`config.mk`:
```
export PLATFORM = ihp-sg13g2
export DESIGN_NAME = exp6_detector_jogada
export DESIGN_NICKNAME = d
export VERILOG_FILES = /design/src/rtl/exp6_detector_jogada.sv
export SDC_FILE = /design/constraint.sdc
export NUM_CORES = 1
export LEC_CHECK = 0
export BUFFER_PORTS_ARGS = -buffer_cell sg13g2_buf_4
export CAP_MARGIN = 5
export CORE_MARGIN = 24
export CORE_UTILIZATION = 40
export CTS_BUF_LIST = sg13g2_buf_8
export CTS_CLUSTER_DIAMETER = 60
export DETAILED_ROUTE_END_ITERATION = 8
export HOLD_SLACK_MARGIN = 0.03
export MAX_ROUTING_LAYER = Metal4
export PLACE_DENSITY_LB_ADDON = 0.12
export SYNTH_ARGS = -nofsm -noshare
export SYNTH_HDL_FRONTEND = slang
export SYNTH_SLANG_ARGS = --single-unit
```
`constraint.sdc`:
```
create_clock -name clock -period 1.3 [get_ports clock]
set_input_delay 0.26 -clock clock [delete_from_list [all_inputs] [get_ports clock]]
set_output_delay 0.26 -clock clock [all_outputs]
set_load 0.02 [all_outputs]
```
`src/rtl/exp6_detector_jogada.sv`:
```
// Button conditioner: 2-FF sync, debounce FSM and press edge detection for the game datapath.
// Optional macro ONEHOT_CHECK_EN rejects multi-button presses and reports them on erro_multipla.
module exp6_detector_jogada #(
    parameter int DEBOUNCE_CYCLES = 50000,
    parameter int CW              = 16
) (
    input  logic       clock,
    input  logic       reset,
    input  logic [3:0] botoes,
    input  logic       enable,
    output logic [3:0] jogada,
    output logic       jogada_feita,
    output logic       tem_jogada,
    output logic       erro_multipla,
    output logic [3:0] db_estado
);

    typedef enum logic [1:0] {
        OCIOSO       = 2'd0,
        FILTRA_PRESS = 2'd1,
        PRESSIONADO  = 2'd2,
        FILTRA_SOLTA = 2'd3
    } estado_t;

    localparam logic [CW-1:0] CNT_LAST = CW'(DEBOUNCE_CYCLES - 1);

    estado_t       state_q, state_d;
    logic [3:0]    sync1_q, sync2_q;
    logic [3:0]    cand_q, cand_d;
    logic [CW-1:0] cnt_q, cnt_d;
    logic [3:0]    jogada_q, jogada_d;
    logic          feita_q;
    logic          cnt_last, aceita, rejeita, grava;

    always_ff @(posedge clock) begin
        if (reset) begin
            sync1_q <= '0;
            sync2_q <= '0;
        end else begin
            sync1_q <= botoes;
            sync2_q <= sync1_q;
        end
    end

    always_ff @(posedge clock) begin
        if (reset) state_q <= OCIOSO;
        else       state_q <= state_d;
    end

    assign cnt_last = (cnt_q == CNT_LAST);

    // enable is checked before the count so a disable always cancels a pending press
    always_comb begin
        state_d = state_q;
        case (state_q)
            OCIOSO:
                if (sync2_q != 4'd0 && enable) state_d = FILTRA_PRESS;
            FILTRA_PRESS:
                if (sync2_q != cand_q || !enable) state_d = OCIOSO;
                else if (cnt_last)                 state_d = PRESSIONADO;
            PRESSIONADO:
                if (sync2_q == 4'd0) state_d = FILTRA_SOLTA;
            FILTRA_SOLTA:
                if (sync2_q != 4'd0) state_d = PRESSIONADO;
                else if (cnt_last)   state_d = OCIOSO;
            default:
                state_d = OCIOSO;
        endcase
    end

    always_comb begin
        tem_jogada = (state_q == PRESSIONADO) || (state_q == FILTRA_SOLTA);
        db_estado  = {2'b00, state_q};
        aceita     = (state_q == FILTRA_PRESS) && (state_d == PRESSIONADO);
    end

`ifdef ONEHOT_CHECK_EN
    logic erro_q;
    // a multi-bit code still enters PRESSIONADO so the held combo cannot retrigger
    assign rejeita = aceita && ((cand_q & (cand_q - 4'd1)) != 4'd0);

    always_ff @(posedge clock) begin
        if (reset) erro_q <= 1'b0;
        else       erro_q <= rejeita;
    end
    assign erro_multipla = erro_q;
`else
    assign rejeita       = 1'b0;
    assign erro_multipla = 1'b0;
`endif

    assign grava = aceita && !rejeita;

    always_comb begin
        cand_d   = cand_q;
        cnt_d    = cnt_q;
        jogada_d = jogada_q;
        case (state_q)
            OCIOSO: begin
                cand_d = sync2_q;
                cnt_d  = '0;
            end
            PRESSIONADO:
                cnt_d = '0;
            default:
                if (state_d == state_q) cnt_d = cnt_q + CW'(1);
        endcase
        if (grava) jogada_d = cand_q;
    end

    always_ff @(posedge clock) begin
        if (reset) begin
            cand_q   <= '0;
            cnt_q    <= '0;
            jogada_q <= '0;
            feita_q  <= 1'b0;
        end else begin
            cand_q   <= cand_d;
            cnt_q    <= cnt_d;
            jogada_q <= jogada_d;
            feita_q  <= grava;
        end
    end

    assign jogada       = jogada_q;
    assign jogada_feita = feita_q;

endmodule

```
==> results of run 1 <==
-- power groups by stage --
stage                     sequential [µW]  combinational (µW)  clock (µW)
final                                1480                95.2         817
after global routing                 1480                 108         886
after CTS                            1480                89.5         838
after detailed placement             1500                88.8           0
after global placement               1500                88.6           0
after floorplan                      1500                59.9           0
-- flip-flops by register name, indices dropped and copies added, names as in the netlist --
name          count
cnt_q            16
sync1_q           4
cand_q            4
jogada            4
jogada_feita      1
state_q           2
sync2_q           4
-- routing by layer --
layer   wire length (µm)  global-route usage  vias up
Metal2              2850              0.0982      672
Metal5                 0                   -        -
Metal3              2530              0.0666       12
Metal1                 -                   -      841
Metal4                44                   0        0
-- cells in the final DEF, fill, tap and decap left out, drive strengths merged, types with 3 or more instances in the layout --
master,netlist,final
tielo,1,3
inv,5,10
tiehi,1,35
nand2,20,20
buf,12,57
and2,8,8
nand4,6,6
a21oi,17,17
nor4,3,3
and4,3,3
o21ai,18,18
or3,6,6
dfrbpq,35,35
nor2,20,20
mux2,8,8
xor2,4,4
nor2b,9,9
nor3,3,3
nand3,8,8
-- cell families after synthesis --
group	after synthesis
xor+xnor	5
simple gates	94
flops	35
other cells	2
buf+inv	17
compound gates	37
mux	8
-- final timing paths --
kind,endpoint,cells after the start
worst max register to register,cnt_q[8]$_SDFFE_PP0P_,7
worst min-delay path,jogada[0]$_SDFFE_PP0P_,2
worst min register to register,sync2_q[3]$_SDFF_PP0_,1
worst max-delay path,cnt_q[8]$_SDFFE_PP0P_,7
-- area by class of cell --
type / count / area share
repair buffers: 48 / 0.109
flip-flops and latches: 35 / 0.409
clock inverters: 5 / 0.00649
inverters: 5 / 0.00649
multi-input cells: 144 / 0.353
clock buffers: 9 / 0.0506
tie cells: 38 / 0.0657
-- worst register-to-register path, stage delays in order (launching register included) --
cell	delay (ns)
dfrbpq_2	0.18
nor4_2	0.16
mux2_2	0.21
o21ai_1	0.15
nor2_1	0.08
buf_2	0.12
or3_1	0.16
a21oi_2	0.08
-- what timing repair did --
action,in CTS,in global routing
setup endpoints to repair,2,15
gates resized for setup,2,8
pin swaps,5,14
hold buffers,0,0
setup buffers,1,3
-- stage by stage --
step | util | cells
2_1_floorplan | - | 234
3_3_place_gp | 0.492 | 266
3_5_place_dp | 0.492 | 266
4_1_cts | 0.524 | 281
5_1_grt | 0.532 | 284
6_report | 0.532 | 284
==> summary by stage, run 1 <==
Placed design
During placement, the flow inserted port buffers numbering 14. Routability-driven placement finished with a final weighted congestion of 0.609. After legalization and detailed placement, the total HPWL measured 4030 µm. At the placement stage, the worst setup path has a slack of 0.00316 ns. The cell area reported after detailed placement is 0.00388 mm².

Timing
The clock skew after layout is 0.00255 ns. The transition at the pin with the smallest max-transition slack is 0.325 ns. The number of max-slew violations in the final report is 0. The max-fanout violation count is 0. The worst hold slack is 0.237 ns. The headroom to the max-slew limit is 0.870.

Setup repair after global routing could not meet its margin everywhere. Setup slack closes at 0.0188 ns. The final cycle utilization of the critical path is 0.986.

The number of hold violations in the final report is 0. The sum of negative setup slack is 0 ns. The final period demand of the worst path is 1.28 ns. Setup violations remaining at the end of the flow were counted as 0. Based on the critical path, the design can be clocked at up to 781 MHz.

Setup path
The critical path data arrival time is 1.33 ns. The startpoint class of the critical path is a flop. In this run the worst path has a maximum fanout of 8. The source of the worst register-to-register timing path is sync2_q[3]$_SDFF_PP0_.

The register-to-register setup slack is 0.02 ns. For this design, the slowest cell found on the critical path is mux2_2. The count of buffer and inverter cells on the critical path is 1. The kind of end point of the critical path is a flop. The longest individual stage delay on the worst path is 0.21 ns.

The largest delay contributor family on the critical path is simple AND/OR/NAND/NOR gates. The start-to-end type of the worst setup path is reg2reg. The required time reported for the critical path endpoint is 1.35 ns. The most critical setup path has its startpoint at sync2_q[3]$_SDFF_PP0_.

Traced cell by cell, the critical path runs through nor4_2 > mux2_2 > o21ai_1 > nor2_1 > buf_2 > or3_1 > a21oi_2.

Floorplan
The floorplan has 23 rows. The total I/O pin count is 18. The number of tap cells inserted is 0.

The initial standard-cell utilization of the core is 0.418. The total area inside the core boundary comes to 0.00789 mm². Measured along the y axis, the die boundary spans 139 µm.

The area enclosed by the die boundary is 0.0193 mm². The die is 139 µm wide.

Final layout
The antenna diode instance count is 0. The area growth from synthesis to layout is 27.3%. The finished layout cell area is 0.00420 mm². The fraction of final layout cells with drive strength greater than 1 is 0.137.

The fill cell instance count of the final layout is 468. The sequential cell area in the final layout is 0.00172 mm². The multi-input combinational cells in the finished layout cover a total of 0.00148 mm². The number of nets at the end of the flow is 288.

Clock network
The number of buffers created by CTS is 9. The deepest level of the CTS H-tree is 3. Counting along the longest clock path gives a buffer depth of 2. The root cell of the clock tree is buf_8.

Clock-pin slew was measured on the worst setup and hold paths at 0.03 ns. The clock tree from TritonCTS is done. The clock sink total is 35. The clock latency at the later pin of the worst-skew pair is 0.17 ns.

Global route
The pin count of the biggest net entering global routing is 9. In the global route stage, overall resource usage came out at 0.0560. The number of antenna violations at the first check in global routing is 0. The via count of the first global-routing pass is 1516. The total overflow left after global routing is 0. The wire length of the first global-routing pass is 8620 µm.

Yosys
The area fraction in compound gates after synthesis is 0.103. In this run the cell area of the synthesized design comes to 0.00330 mm². For this run, the register share of the synthesized area comes to 0.520.

For this run, the leading register cell type out of synthesis is dfrbpq_1. Of the post-synthesis cell area, the dominant cell type holds 0.520. The synthesized netlist contains 32 unique library cells.

Of the total synthesized cell area, the portion taken by AND, OR, NAND and NOR gates is 0.268. The synthesized-area fraction occupied by xor and xnor cells is 0.0220. The largest area contributor in the synthesized netlist is dfrbpq_1. The post-synthesis mux area share is 0.0446. For this run, the number of Yosys warnings is 1. Each instance of the synthesized netlist takes up on average 16.7 µm². After synthesis, the largest family of logic cells by area is simple AND/OR/NAND/NOR gates. Sorting the synthesized cells by how often they occur yields dfrbpq_1, nand2_1, nor2_1, o21ai_1, a21oi_1.

The cell with the most instances after synthesis is dfrbpq_1. Yosys attributes the largest share of cell area to dfrbpq_1, o21ai_1, a21oi_1. The total of flip-flops plus latches after synthesis is 35. The number of standard cells after synthesis is 198.

Pwr
The internal power of the cells totals 2040 µW. The combinational fraction of design power is 0.040. In this run the static leakage power is 0.246 µW. In this run the power density over the cells is 571 mW/mm². The share of total power in sequential cells is 0.619. The total power draw is 2400 µW. IR analysis of the VDD net gives a maximum drop of 4.69 mV. The relative contribution of the clock network to total power is 0.341. The switching power share of the total is 0.151. In this run the power spent charging and discharging nets is 362 µW.

Job
Max-cap violations in this run came to 0.

Route
The detailed-router iteration count before antenna repair is 4. The starting DRC count in detailed routing is 103. The remaining antenna violation count is 0. For this run, design rule violations remaining after detail routing come to 0.

Detailed routing inserted a total of 1525 vias. The total wire length after detailed routing is 5430 µm. The average wire length per cell after detail routing is 19.1 µm.

The per-cell via count in the routed design is 5.37.

Hold path
The beginning of the worst hold path is reset. In this run the worst hold path is classified as in2reg.

Status
The flow ran to the end, and the final reports show no timing, DRC or antenna violations.
(Power assumes the default switching activity.)
==> run 2, diff against run 1 <==
--- a/config.mk
+++ b/config.mk
@@ -5,6 +5,7 @@
 export SDC_FILE = /design/constraint.sdc
 export NUM_CORES = 1
 export LEC_CHECK = 0
+export ABC_AREA = 1
 export BUFFER_PORTS_ARGS = -buffer_cell sg13g2_buf_4
 export CAP_MARGIN = 5
 export CORE_MARGIN = 24
==> run 2 against run 1 <==
The flow now finishes with violations (negative setup slack); clock power rose by 2%; combinational power increased by 100%; routed wire length grew 5.9%; worst setup slack got worse by 0.24 ns; hold slack improved by 0.0025 ns; via count increased by 7.2%; register-to-register slack worse by 0.24 ns; first-iteration DRC count fell by 26%; final cell count up 20%; fmax decreased by 16%; highest routed layer unchanged.
==> summary by stage, run 2 <==
Status
The flow ran to the end, but the final reports show violations. The final reports fail on negative setup slack.

Floorplan
The floorplan core area is 0.00776 mm² (-1.6%). The number of cell rows was 23 (unchanged). The chip height is 138 µm (-0.87%). The total I/O pin count is 18 (unchanged).

The die boundary width is 138 µm (-0.87%). The area enclosed by the die boundary is 0.0189 mm² (-1.7%). The number of tap cells inserted is 0 (unchanged). The initial standard-cell utilization of the core was 0.414 (-0.00448).

Clock network
TritonCTS built the clock tree. The number of buffers created by CTS was 9 (unchanged). The tree is rooted in a buf_8.

The clock sink total is 35 (unchanged). The clock latency at the later pin of the worst-skew pair came to 0.17 ns (about the same). The deepest level of the CTS H-tree was 3 (unchanged). The number of buffers on the longest clock path is 2 (unchanged). The clock transition time at the flip-flop clock pins of the worst setup and hold paths came to 0.03 ns (about the same).

Global route
The wire length of the first global-routing pass was 9370 µm (+8.8%). The via count of the first global-routing pass is 1710 (+13%). The pin count of the biggest net entering global routing is 9 (unchanged).

The overall overflow remaining after global route came to 0 (unchanged). The number of antenna violations at the first check in global routing is 0 (unchanged). The total global routing track utilization came to 0.0607 (+0.00465).

Timing
The final cycle utilization of the critical path came to 1.17 (+0.181). The number of hold violations in the final report is 0 (unchanged). The number of max-slew violations in the final report is 0 (unchanged). The max-fanout violation count was 0 (unchanged). The sum of negative setup slack came to -3.11 ns (-3.11 ns). The headroom to the max-slew limit came to 0.915 (+0.0441).

The clock skew after layout is 0.00460 ns (+0.00205 ns). The final period demand of the worst path was 1.52 ns (+0.236 ns). The least setup slack across all paths after layout is -0.217 ns (-0.236 ns).

The fmax is 659 MHz (-16%). The transition at the pin with the smallest max-transition slack is 0.214 ns (-0.110 ns). Setup repair after global routing could not meet its margin everywhere. The count of endpoints failing setup in the final report is 17 (+17).

Final layout
The fraction of final layout cells with drive strength greater than 1 was 0.276 (+0.139). The fill cell instance count of the final layout was 424 (-9.4%). The flip-flop count of the largest register, all copies and words added is 16 (unchanged). The multi-input combinational cell area is 0.00147 mm² (-0.86%).

The number of nets at the end of the flow is 342 (+19%). Compared with the post-synthesis result, the final layout area differs by 47.5%. The sequential cell area in the final layout is 0.00172 mm² (+0.21%).

The antenna diode instance count is 0 (unchanged). The register ranked first by flip-flop count is cnt_q. The number of cells in the finished layout apart from fillers is 340 (+20%). Leaving out fill and tap cells, the most frequent cell in the layout is buf_1. The final standard cell utilization of the core is 0.610 (+0.0780). The library cells used most frequently in the layout, excluding fill and tap cells, are buf_1, tiehi, dfrbpq_1.

Yosys
The number of standard cells after synthesis is 203 (+2.5%). The area of the mapped netlist is 0.00321 mm² (-2.6%). The cell with the most instances after synthesis is dfrbpq_1. The leading register cell type out of synthesis is dfrbpq_1.

The average size of a mapped cell is 15.8 µm² (-5.0%). By count the netlist is led by dfrbpq_1, nand2_1, inv_1, a21oi_1, nor2_1. After synthesis, the cell types taking the most area are dfrbpq_1, nand2_1, xnor2_1. The number of warnings issued by yosys is 1 (unchanged). The total of flip-flops plus latches after synthesis is 35 (unchanged). The sequential cell area fraction in the yosys report came to 0.534 (+0.0141). The largest area contributor in the synthesized netlist is dfrbpq_1. The number of unique standard cell types used by synthesis is 24 (-25%). The share of the synthesized area in the top cell type was 0.534 (+0.0141).

Placed design
The number of buffer cells added on primary ports is 14 (unchanged). The final RePlAce weighted congestion is 0.569 (-6.6%). The post-placement setup slack was -0.180 ns (-0.184 ns). The count of placed standard cells including taps is 312 (+17%). The detailed placer's ending HPWL is 4200 µm (+4.2%).

Route
The detailed-router iteration count before antenna repair is 4 (unchanged). The remaining antenna violation count is 0 (unchanged). The total wire length after detailed routing came to 5750 µm (+5.9%). The number of DRC violations after detailed routing is 0 (unchanged). The per-cell via count in the routed design is 4.81 (-10%).

The average wire length per cell after detail routing was 16.9 µm (-12%). The starting DRC count in detailed routing was 76 (-26%). The detailed-route via count was 1635 (+7.2%).

Setup path
STA classifies the critical path endpoint as a flop. Walking the worst path, the cells encountered are inv_2 > nor4_2 > nand4_1 > a22oi_1 > nand2_1 > xnor2_1 > buf_2 > inv_4 > buf_8 > nand2_2 > a21oi_2. The longest individual stage delay on the worst path is 0.20 ns (about the same). The start-to-end type of the worst setup path is reg2reg. The startpoint class of the critical path is a flop. The top fanout value on the critical path came to 4 (-4). The critical path data arrival time is 1.56 ns (+0.23 ns). The slowest stage of the critical path belongs to the cell nand4_1. The required time reported for the critical path endpoint was 1.34 ns (about the same).

Hold path
The worst hold path belongs to the class in2reg.

Pwr
The leakage power summed over all cells was 0.213 µW (-13%). The power density over cell area is 532 mW/mm² (-6.9%). The peak ir drop on the vdd network is 4.85 mV (+3.5%).

Job
The number of max-capacitance violations reported came to 0 (unchanged).
-- run 2: changes by cell type after synthesis, moves of 6 or more --
cell,before,now
o21ai_1,18,10
and2_1,8,0
inv_1,5,22
or3_1,6,0
xnor2_1,1,11
mux2_1,7,0
nor3_1,2,8
nand2_1,20,28
-- run 2: worst paths after layout --
kind | cells after the start | to | slack (ns) | start
worst max-delay path | 11 | cnt_q[8]$_SDFFE_PP0P_ | -0.22 | cnt_q[14]$_SDFFE_PP0P_
worst min-delay path | 2 | sync1_q[2]$_SDFF_PP0_ | 0.24 | botoes[2]
worst max register to register | 11 | cnt_q[8]$_SDFFE_PP0P_ | -0.22 | cnt_q[14]$_SDFFE_PP0P_
worst min register to register | 1 | sync2_q[1]$_SDFF_PP0_ | 0.25 | sync1_q[1]$_SDFF_PP0_
-- run 2: worst max-delay path: cells and delay by family (launching register included) --
kind | cells | cell delay (ns)
AOI/OAI and AO/OA | 2 | 0.26
and+or+nand+nor | 4 | 0.50
xor gates and xnor gates | 1 | 0.16
DFF | 1 | 0.19
buffers and inverters | 4 | 0.28
-- run 2: routing by layer --
metal	vias up	track usage	wire length, µm
Metal1	920	-	-
Metal2	681	0.103	3080
Metal3	34	0.0723	2520
Metal4	0	0.00313	147
Metal5	-	-	0
-- run 2: what timing repair did --
action,4_1_cts,5_1_grt
pin swaps,9,13
setup buffers,12,3
cloned,0,0
hold buffers,0,0
setup endpoints to repair,16,21
resized for setup,10,28
-- run 2: where the power goes --
group	internal (µW)	switching, µW
logic	91.6	104
registers	1480	6.76
clock network	523	309
-- run 2: final cells by class --
type,instances,area share
clock buffers,9,0.0448
multi-input cells,135,0.310
repair buffers,93,0.187
flip-flops and latches,35,0.364
clock inverters,7,0.00805
tie cells,38,0.0582
inverters,23,0.0284
-- run 2: metrics by stage --
stage	total power [µW]	hold WS [ns]	cell area, µm²
after detailed placement	1660	0.248	4220
after global routing	2610	0.226	4740
after floorplan	1590	0.246	3560
after global placement	1660	0.247	4220
final	2520	0.240	4740
after CTS	2510	0.231	4590
-- run 2: cells by family (layout without fill, tap and decap cells) --
logic type	after synthesis	in the layout	share of synthesized area
AOI/OAI and AO/OA	31	31	0.0921
buffers and inverters	31	132	0.0588
and+or+nand+nor	90	90	0.247
other	2	38	0.00452
DFF	35	35	0.534
xor gates and xnor gates	14	14	0.0633
